**config.mk**
```make
export PLATFORM = asap7
export DESIGN_NAME = sram_i_reader
export DESIGN_NICKNAME = d
export VERILOG_FILES = /design/src/rtl/sram_i_reader.sv
export SDC_FILE = /design/constraint.sdc
export NUM_CORES = 1
export LEC_CHECK = 0
export ABC_AREA = 1
export BUFFER_PORTS_ARGS = -buffer_cell BUFx2_ASAP7_75t_R
export CORE_UTILIZATION = 40
export CORNER = BC
export DETAILED_ROUTE_END_ITERATION = 7
export SYNTH_ARGS = -nofsm -noshare
export SYNTH_HDL_FRONTEND = slang
export SYNTH_SLANG_ARGS = --single-unit
```
**constraint.sdc**
```tcl
# times in ps, capacitances in fF
create_clock -name clk -period 590 [get_ports clk]
set_input_delay 88.5 -clock clk [delete_from_list [all_inputs] [get_ports clk]]
set_output_delay 88.5 -clock clk [all_outputs]
set_load 3 [all_outputs]
```
**src/rtl/sram_i_reader.sv**
```systemverilog
// rtl/sram_i_reader.sv - read-side sweep controller for the input-activation SRAM
module sram_i_reader #(
    parameter int WORD_AMOUNT  = 3136,
    parameter int BIT_PER_WORD = 145,
    parameter int ADDR_W       = $clog2(WORD_AMOUNT)
) (
    input  logic                    clk,
    input  logic                    rst,
    input  logic                    start,
    input  logic [ADDR_W-1:0]       base_addr,
    input  logic [ADDR_W-1:0]       length,
    output logic                    busy,
    output logic                    done,
    output logic                    sram_we,
    output logic [ADDR_W-1:0]       sram_addr,
    output logic                    sram_final_flag,
    input  logic [BIT_PER_WORD-1:0] sram_dout,
    output logic                    out_valid,
    input  logic                    out_ready,
    output logic [BIT_PER_WORD-1:0] out_data,
    output logic                    out_last
);

    typedef enum logic [1:0] {IDLE, READ, DRAIN, DONE} state_t;

    state_t state, state_next;

    // remaining counts words still to issue after the one currently presented
    logic [ADDR_W-1:0]       remaining;
    // tag1: address presented this cycle; tag2: its data is on sram_dout now
    logic                    tag1_v, tag1_last, tag2_v, tag2_last;

    logic [BIT_PER_WORD-1:0] fifo_data [3];
    logic                    fifo_last [3];
    logic [1:0]              rd_ptr, wr_ptr, count, count_next;

    logic                    push, pop, room;
    logic                    start_issue, read_issue, issue, issue_last;
    logic [ADDR_W-1:0]       start_addr, addr_inc;

    assign push = tag2_v;
    assign pop  = (count != 2'd0) && out_ready;

    // occupancy after this edge, used both to update the FIFO and to gate issue
    always_comb begin
        count_next = count;
        if (push && !pop)
            count_next = count + 2'd1;
        else if (!push && pop)
            count_next = count - 2'd1;
    end

    // a new issue lands in the FIFO two edges later; tag1 lands one edge later
    assign room        = ({1'b0, count_next} + {2'b0, tag1_v}) < 3'd3;
    assign start_issue = (state == IDLE) && start && (length != '0);
    assign read_issue  = (state == READ) && room && (remaining != '0);
    assign issue       = start_issue || read_issue;
    assign issue_last  = start_issue ? (length == ADDR_W'(1)) : (remaining == ADDR_W'(1));

    assign start_addr  = (base_addr >= ADDR_W'(WORD_AMOUNT)) ? '0 : base_addr;
    assign addr_inc    = (sram_addr == ADDR_W'(WORD_AMOUNT - 1)) ? '0 : sram_addr + ADDR_W'(1);

    // state register
    always_ff @(posedge clk) begin
        if (rst)
            state <= IDLE;
        else
            state <= state_next;
    end

    // next-state: sweep issues addresses, then waits for the final word to leave
    always_comb begin
        state_next = state;
        case (state)
            IDLE: begin
                if (start) begin
                    if (length == '0)
                        state_next = DONE;
                    else if (length == ADDR_W'(1))
                        state_next = DRAIN;
                    else
                        state_next = READ;
                end
            end
            READ:    if (read_issue && issue_last) state_next = DRAIN;
            DRAIN:   if (pop && fifo_last[rd_ptr]) state_next = DONE;
            default: state_next = IDLE;
        endcase
    end

    // state-decoded status outputs
    always_comb begin
        busy = (state == READ) || (state == DRAIN);
        done = (state == DONE);
    end

    // address generator, remaining-word counter and read-tag pipeline
    always_ff @(posedge clk) begin
        if (rst) begin
            sram_addr <= '0;
            remaining <= '0;
            tag1_v    <= 1'b0;
            tag1_last <= 1'b0;
            tag2_v    <= 1'b0;
            tag2_last <= 1'b0;
        end else begin
            tag2_v    <= tag1_v;
            tag2_last <= tag1_last;
            tag1_v    <= issue;
            tag1_last <= issue && issue_last;
            if (start_issue) begin
                sram_addr <= start_addr;
                remaining <= length - ADDR_W'(1);
            end else if (read_issue) begin
                sram_addr <= addr_inc;
                remaining <= remaining - ADDR_W'(1);
            end
        end
    end

    // 3-entry output FIFO; storage is cleared so out_data reads 0 after reset
    always_ff @(posedge clk) begin
        if (rst) begin
            rd_ptr <= 2'd0;
            wr_ptr <= 2'd0;
            count  <= 2'd0;
            for (int i = 0; i < 3; i++) begin
                fifo_data[i] <= '0;
                fifo_last[i] <= 1'b0;
            end
        end else begin
            if (push) begin
                fifo_data[wr_ptr] <= sram_dout;
                fifo_last[wr_ptr] <= tag2_last;
                wr_ptr            <= (wr_ptr == 2'd2) ? 2'd0 : wr_ptr + 2'd1;
            end
            if (pop)
                rd_ptr <= (rd_ptr == 2'd2) ? 2'd0 : rd_ptr + 2'd1;
            count <= count_next;
        end
    end

    assign sram_we         = 1'b0;
    assign sram_final_flag = tag1_last;
    assign out_valid       = (count != 2'd0);
    assign out_data        = fifo_data[rd_ptr];
    assign out_last        = (count != 2'd0) && fifo_last[rd_ptr];

endmodule

```
**asap7_excerpts/config.mk**
```make
# Some lines of asap7/config.mk
# The design's config.mk overrides what is set with ?=.
export DONT_USE_CELLS          = *x1p*_ASAP7* *xp*_ASAP7*
export DONT_USE_CELLS          += SDF* ICG*
export MIN_ROUTING_LAYER       ?= M2
export MIN_CLK_ROUTING_LAYER   ?= M4
export MAX_ROUTING_LAYER       ?= M7
```
**asap7_excerpts/tech.lef**
```lef
# Some lines of asap7/lef/asap7_tech_1x_201209.lef
LAYER M1
  TYPE ROUTING ;
  DIRECTION VERTICAL ;
  PITCH 0.036 ;
  WIDTH 0.018 ;
END M1
LAYER M2
  TYPE ROUTING ;
  DIRECTION HORIZONTAL ;
  WIDTH 0.018 ;
  PITCH 0.045 0.036 ;
END M2
LAYER M3
  TYPE ROUTING ;
  DIRECTION VERTICAL ;
  PITCH 0.036 ;
  WIDTH 0.018 ;
END M3
LAYER M4
  TYPE ROUTING ;
  DIRECTION HORIZONTAL ;
  PITCH 0.048 ;
  WIDTH 0.024 ;
END M4
LAYER M5
  TYPE ROUTING ;
  DIRECTION VERTICAL ;
  PITCH 0.048 ;
  WIDTH 0.024 ;
END M5
LAYER M6
  TYPE ROUTING ;
  DIRECTION HORIZONTAL ;
  PITCH 0.064 ;
  WIDTH 0.032 ;
END M6
LAYER M7
  TYPE ROUTING ;
  DIRECTION VERTICAL ;
  PITCH 0.064 ;
  WIDTH 0.032 ;
  TYPE ROUTING ;
  DIRECTION VERTICAL ;
END M7
# Some lines of asap7/lef/asap7sc7p5t_28_R_1x_220121a.lef
SITE asap7sc7p5t
  CLASS CORE ;
  SIZE 0.054 BY 0.270 ;
END asap7sc7p5t
```
**asap7_excerpts/setRC.tcl**
```tcl
# Some lines of asap7/setRC.tcl
# Resistance in kohm and capacitance in fF, per um of wire. Final timing uses extracted values instead.
set_layer_rc -layer M2 -resistance 4.62311E-02 -capacitance 1.84542E-01
set_layer_rc -layer M3 -resistance 3.63251E-02 -capacitance 1.53955E-01
set_layer_rc -layer M4 -resistance 2.03083E-02 -capacitance 1.89434E-01
set_layer_rc -layer M5 -resistance 1.93005E-02 -capacitance 1.71593E-01
set_layer_rc -layer M6 -resistance 1.18619E-02 -capacitance 1.76146E-01
set_layer_rc -layer M7 -resistance 1.25311E-02 -capacitance 1.47030E-01
set_wire_rc -signal -resistance 3.23151E-02 -capacitance 1.73323E-01
set_wire_rc -clock -resistance 5.13971E-02 -capacitance 1.44549E-01
```
**asap7_excerpts/cells.lib**
```liberty
/* Excerpt of the cell library that the flow read, with its values unchanged. Cells: for some kinds
   of gate, the type with the most instances after synthesis. Some cells of the worst setup path
   after layout are included. Delay tables are given for some arcs of that path. Of an arc's
   conditions, only those that set its delay on the path are kept. Units and nominal conditions, the
   same in each file, are given once. Everything else is left out. */
/* asap7/lib/NLDM/asap7sc7p5t_AO_RVT_FF_nldm_211120.lib.gz */
library (asap7sc7p5t_AO_RVT_FF_nldm_211120) {
  delay_model : table_lookup;
  capacitive_load_unit (1,ff);
  leakage_power_unit : "1pW";
  time_unit : "1ps";
  voltage_unit : "1V";
  nom_temperature : 0;
  nom_voltage : 0.77;
  operating_conditions (PVT_0P77V_0C) {
    process : 1;
    temperature : 0;
    voltage : 0.77;
  }
  lu_table_template (delay_template_7x7_x1) {
    variable_1 : input_net_transition;
    variable_2 : total_output_net_capacitance;
  }
  cell (AO21x1_ASAP7_75t_R) {
    area : 0.08748;
    leakage_power () {
      value : 82.0151;
    }
    pin (Y) {
      direction : output;
      function : "(A1 * A2) + (B)";
      timing () {
        related_pin : "B";
        timing_sense : positive_unate;
        timing_type : combinational;
        when : "(!A1 * A2)";
        cell_fall (delay_template_7x7_x1) {
          index_1 ("5, 10, 20, 40, 80, 160, 320");
          index_2 ("0.72, 1.44, 2.88, 5.76, 11.52, 23.04, 46.08");
          values ( \
            "14.9859, 17.1689, 20.9613, 27.8794, 41.2786, 67.9014, 121.083", \
            "16.1007, 18.2854, 22.0666, 28.9953, 42.4014, 69.0261, 122.209", \
            "18.1893, 20.3957, 24.1997, 31.1317, 44.5267, 71.1549, 124.335", \
            "21.4145, 23.7052, 27.5874, 34.5734, 48.0512, 74.688, 127.859", \
            "26.231, 28.6314, 32.6428, 39.769, 53.2913, 80.0352, 133.199", \
            "33.7709, 36.3984, 40.5847, 47.8101, 61.3779, 88.0961, 141.433", \
            "45.2899, 48.1824, 52.787, 60.49, 74.245, 101.124, 154.347" \
          );
        }
      }
    }
    pin (A1) {
      direction : input;
      capacitance : 0.620008;
    }
    pin (A2) {
      direction : input;
      capacitance : 0.634173;
    }
    pin (B) {
      direction : input;
      capacitance : 0.634463;
    }
  }
}
/* asap7/lib/NLDM/asap7sc7p5t_INVBUF_RVT_FF_nldm_220122.lib.gz */
library (asap7sc7p5t_INVBUF_RVT_FF_nldm_211120) {
  lu_table_template (delay_template_7x7_x1) {
    variable_1 : input_net_transition;
    variable_2 : total_output_net_capacitance;
  }
  cell (BUFx2_ASAP7_75t_R) {
    area : 0.0729;
    leakage_power () {
      value : 86.9786;
    }
    pin (Y) {
      direction : output;
      function : "A";
      timing () {
        related_pin : "A";
        timing_sense : positive_unate;
        timing_type : combinational;
        cell_rise (delay_template_7x7_x1) {
          index_1 ("5, 10, 20, 40, 80, 160, 320");
          index_2 ("1.44, 2.88, 5.76, 11.52, 23.04, 46.08, 92.16");
          values ( \
            "12.833, 15.1458, 19.2469, 27.0069, 42.2618, 72.6543, 133.354", \
            "14.375, 16.6819, 20.7855, 28.5441, 43.7948, 74.1835, 134.892", \
            "17.1077, 19.4002, 23.4934, 31.2509, 46.5124, 76.8973, 137.61", \
            "20.8177, 23.184, 27.2907, 35.1222, 50.3904, 80.7705, 141.482", \
            "25.6039, 28.1015, 32.3042, 40.0777, 55.4388, 85.8452, 146.558", \
            "31.6728, 34.398, 38.8072, 46.5747, 61.8341, 92.0182, 152.527", \
            "38.4882, 41.6179, 46.4592, 54.3858, 69.8277, 100.137, 160.306" \
          );
        }
      }
    }
    pin (A) {
      direction : input;
      capacitance : 0.577042;
    }
  }
  cell (INVx1_ASAP7_75t_R) {
    area : 0.04374;
    leakage_power () {
      value : 32.6162;
    }
    pin (Y) {
      direction : output;
      function : "!A";
    }
    pin (A) {
      direction : input;
      capacitance : 0.683716;
    }
  }
}
/* asap7/lib/NLDM/asap7sc7p5t_SIMPLE_RVT_FF_nldm_211120.lib.gz */
library (asap7sc7p5t_SIMPLE_RVT_FF_nldm_250407) {
  cell (NAND2x1_ASAP7_75t_R) {
    area : 0.08748;
    cell_leakage_power : 73.0228;
    leakage_power () {
      value : 73.0228;
    }
    pin (Y) {
      direction : output;
      function : "(!A) + (!B)";
    }
    pin (A) {
      direction : input;
      capacitance : 1.07898;
    }
    pin (B) {
      direction : input;
      capacitance : 1.08055;
    }
  }
}
/* asap7/lib/NLDM/asap7sc7p5t_SEQ_RVT_FF_nldm_220123.lib */
library (asap7sc7p5t_SEQ_RVT_FF_nldm_220123) {
  cell (DFFHQNx1_ASAP7_75t_R) {
    area : 0.2916;
    leakage_power () {
      value : 150.698;
    }
    pin (QN) {
      direction : output;
      function : "IQN";
    }
    pin (CLK) {
      direction : input;
      capacitance : 0.52201;
    }
    pin (D) {
      direction : input;
      capacitance : 0.62135;
    }
    ff (IQN,IQNN) {
      clocked_on : "CLK";
      next_state : "!D";
    }
  }
}
```
# Cells and area after synthesis, for the excerpt's cell types
[synth_cell_usage]
columns = ["cell_type", "count", "total_area_um2"]
rows = [
  ["DFFHQNx1", 622, 181.375],
  ["AO21x1", 597, 52.226],
  ["INVx1", 496, 21.695],
  ["NAND2x1", 359, 31.405],
  ["BUFx2", 279, 20.339],
  ["types not in the excerpt (25)", 794, 89.536],
  ["all cells", 3147, 396.576],
]

# Slew, load and delay along the final worst setup path
# With extracted wires. A load is pins plus wire; the timer also models wire resistance, so a delay can differ from the table's value at that load.
[layout_launch]
path_type = "register to output"
launch_clock_arrival_ps = 71.1
[layout_path_arcs]
columns = ["cell_type", "arc", "edge_in_out", "input_wire_delay_ps", "input_transition_ps", "fanout", "load_cap_fF", "cell_delay_ps", "out_arrival_ps"]
rows = [
  ["DFFHQNx3", "CLK -> QN", "rise -> fall", 0.0, 14.0, 56, 50.21, 89.5, 160.6],
  ["BUFx6f", "A -> Y", "fall -> fall", 9.9, 117.3, 112, 97.29, 41.6, 212.1],
  ["AO21x1", "A2 -> Y", "fall -> fall", 113.0, 354.2, 1, 0.80, 48.6, 373.6],
  ["AO21x1", "B -> Y", "fall -> fall", 0.1, 13.7, 1, 1.75, 19.8, 393.5],
  ["NAND2x1", "A -> Y", "fall -> rise", 0.2, 13.0, 1, 0.63, 10.0, 403.7],
  ["BUFx2", "A -> Y", "rise -> rise", 0.0, 10.3, 1, 3.12, 17.0, 420.7],
]
[layout_path_end]
t_arrival_ps = 421.0
t_required_ps = 501.5
path_slack_ps = 80.5

==> metrics <==
share of cells above drive strength 1 0.195; clock period minus worst slack 509 ps; CORE AREA 984 µm²; post-synth cell types 30; Hold Buf Count CTS 0; Synth Instances 3,147; Ports 336; Post-Route Setup TNS 0 ps; total grt overflow 0; static leakage 0.266 µW; Max FO, Critical Path 112; DP Wirelength 5290 µm; first-pass GRT wire length 14,300 µm; Die Ht 33.5 µm; worst hold path class input pin to flop; fin nets 3,439; top cell type's share of synthesized area 0.457; Worst-Skew Late Latency 72 ps; data arrival at the endpoint of the critical path 421 ps; Slew Limit Fails 39; max_slew headroom -0.149; DR WL/cell 2.64 µm; commonest non-fill, non-tap cells in the layout DFFHQNx1, AO21x1, INVx1; CTS H-tree depth 2; initial DRC count 754; critical path endpoint category primary output; main area contributors after synthesis DFFHQNx1, AO21x1, AO32x1, NAND2x1, INVx1; YS warnings 1; final wirelength 9460 µm; crit path kind flop to primary output; row count 116; total number of vias 28,700; routed vias/inst 8.00; area leader, netlist DFFHQNx1; syn_nets 3,320; RSZ-0062 raised after global routing false; skew final 7.92 ps; Mapped Avg Cell Area 0.126 µm²; crit path launch type flop; most common cell after layout, fill and taps aside DFFHQNx1; total power 4440 µW; vias in the first global route 25,600; Port Buffers 334; total setup buffers inserted after CTS 0; DRC Markers 0; # diodes 0; total CTS buffers 35; pwr/cell area 10,300 nW/µm²; fmax 1960 MHz; largest net degree at the start of global routing 186; register bit count reported by yosys 622; post-CTS sizing 0; failing checks slew limit; fin crit share 0.864; drt pass-1 iters 4; clk sinks 622; DP Worst Slack 187 ps; Die W 33.5 µm; RePlAce Congestion 0.536; outcome finished with violations; GRT Overall Usage 0.0980; register area share after synthesis 0.457; Worst-path clk slew 22 ps; Antenna Nets Post-Route 0; Slew @ Worst Pin 368 ps; Worst EP required 501 ps; Starting Density 0.403; Hold Fails Final Rpt 0; CTS tree built; area delta synth->final 8.29%; die area 1120 µm²; Root Buffer Master BUFx8; MaxCap Viol Count 0; endpoints failing setup 0; Final WS setup 80.5 ps; mapped cell area 397 µm²; peak supply drop 3400 µV; CTS Buffer Depth 3
[synthesized netlist by cell type]
cell,count
OAI22x1,6
NOR2x2,3
AND2x2,12
OAI21x1,26
NAND2x1,359
INVx4,1
OA21x2,154
AO21x1,597
TIELOx1,1
OR2x2,4
OA211x2,2
DFFHQNx1,622
AND4x1,3
OR4x1,3
AOI21x1,38
NAND2x2,5
OR3x1,1
INVx1,496
XOR2x2,12
XNOR2x2,5
BUFx2,279
OR5x1,1
AND3x1,12
AO32x1,438
INVx2,2
BUFx3,3
NAND3x1,5
NOR3x1,4
NOR2x1,46
BUFx6f,7
[through the flow]
| step | util | area, µm² | hold slack (ps) | std cells |
|---|---|---|---|---|
| CTS | 0.435 | 429 | 24.8 | 3580 |
| floorplan | - | 397 | 36.0 | 3147 |
| global route | 0.436 | 429 | 26.6 | 3583 |
| finish | 0.436 | 429 | 32.5 | 3583 |
| global placement | 0.419 | 412 | 40.8 | 3517 |
| detailed placement | 0.419 | 412 | 41.2 | 3517 |
[cell families after synthesis]
group           Yosys count  share of synthesized area
other cells               1                   0.000110
buf+inv                 788                      0.110
simple gates            458                      0.104
xor+xnor                 17                    0.00687
flops                   622                      0.457
compound gates         1261                      0.322
[flip-flops by register name, summed over array words and instances (netlist names), named ones only]
name and flops:
tag1_v 1, remaining 12, sram_addr 12, count 2, push 1, wr_ptr 2, fifo_data 580, sram_final_flag 1
state 2, rd_ptr 2, fifo_last 4, tag2_last 1
[worst paths after layout]
path | slack [ps] | from | to | depth (start not counted)
worst min-delay path | 33 | sram_dout[80] | fifo_data[0][80] | 2
worst min register to register | 35 | sram_final_flag | tag2_last | 1
worst max register to register | 282 | flop | state[1] | 9
worst max-delay path | 81 | flop | out_data[6] | 5
[layer usage]
metal  part of all wire  wire length, µm  vias to the layer above  global-route usage
M7                    0                0                        -                   0
M6                    0                0                        0                   0
M5                0.032              300                        0              0.0201
M4                0.091              857                      234              0.0250
M3                 0.46             4390                     1449               0.191
M2                 0.41             3910                    15900               0.243
M1                    -                -                    11100                   -
[final cells by class]
type	count	area (µm²)
fillers	4954	555
flip-flops and latches	622	181
multi-input cells	1736	172
repair buffers	371	29.5
inverters	499	22.0
clock buffers	55	15.1
well taps	291	8.49
clock inverters	8	1.15
tie cells	1	0.0437
[power breakdown]
part | total (µW) | switching [µW] | internal [µW]
clock network | 1320 | 587 | 732
logic | 1290 | 734 | 556
registers | 1830 | 86.8 | 1740
total | 4440 | 1410 | 3030
[worst max-delay path, cell delays in order, from the launching register on]
cell	delay, ps
DFFHQNx3	89
BUFx6f	42
AO21x1	49
AO21x1	20
NAND2x1	10
BUFx2	17
No activity file was read; power rests on OpenSTA's default activity.
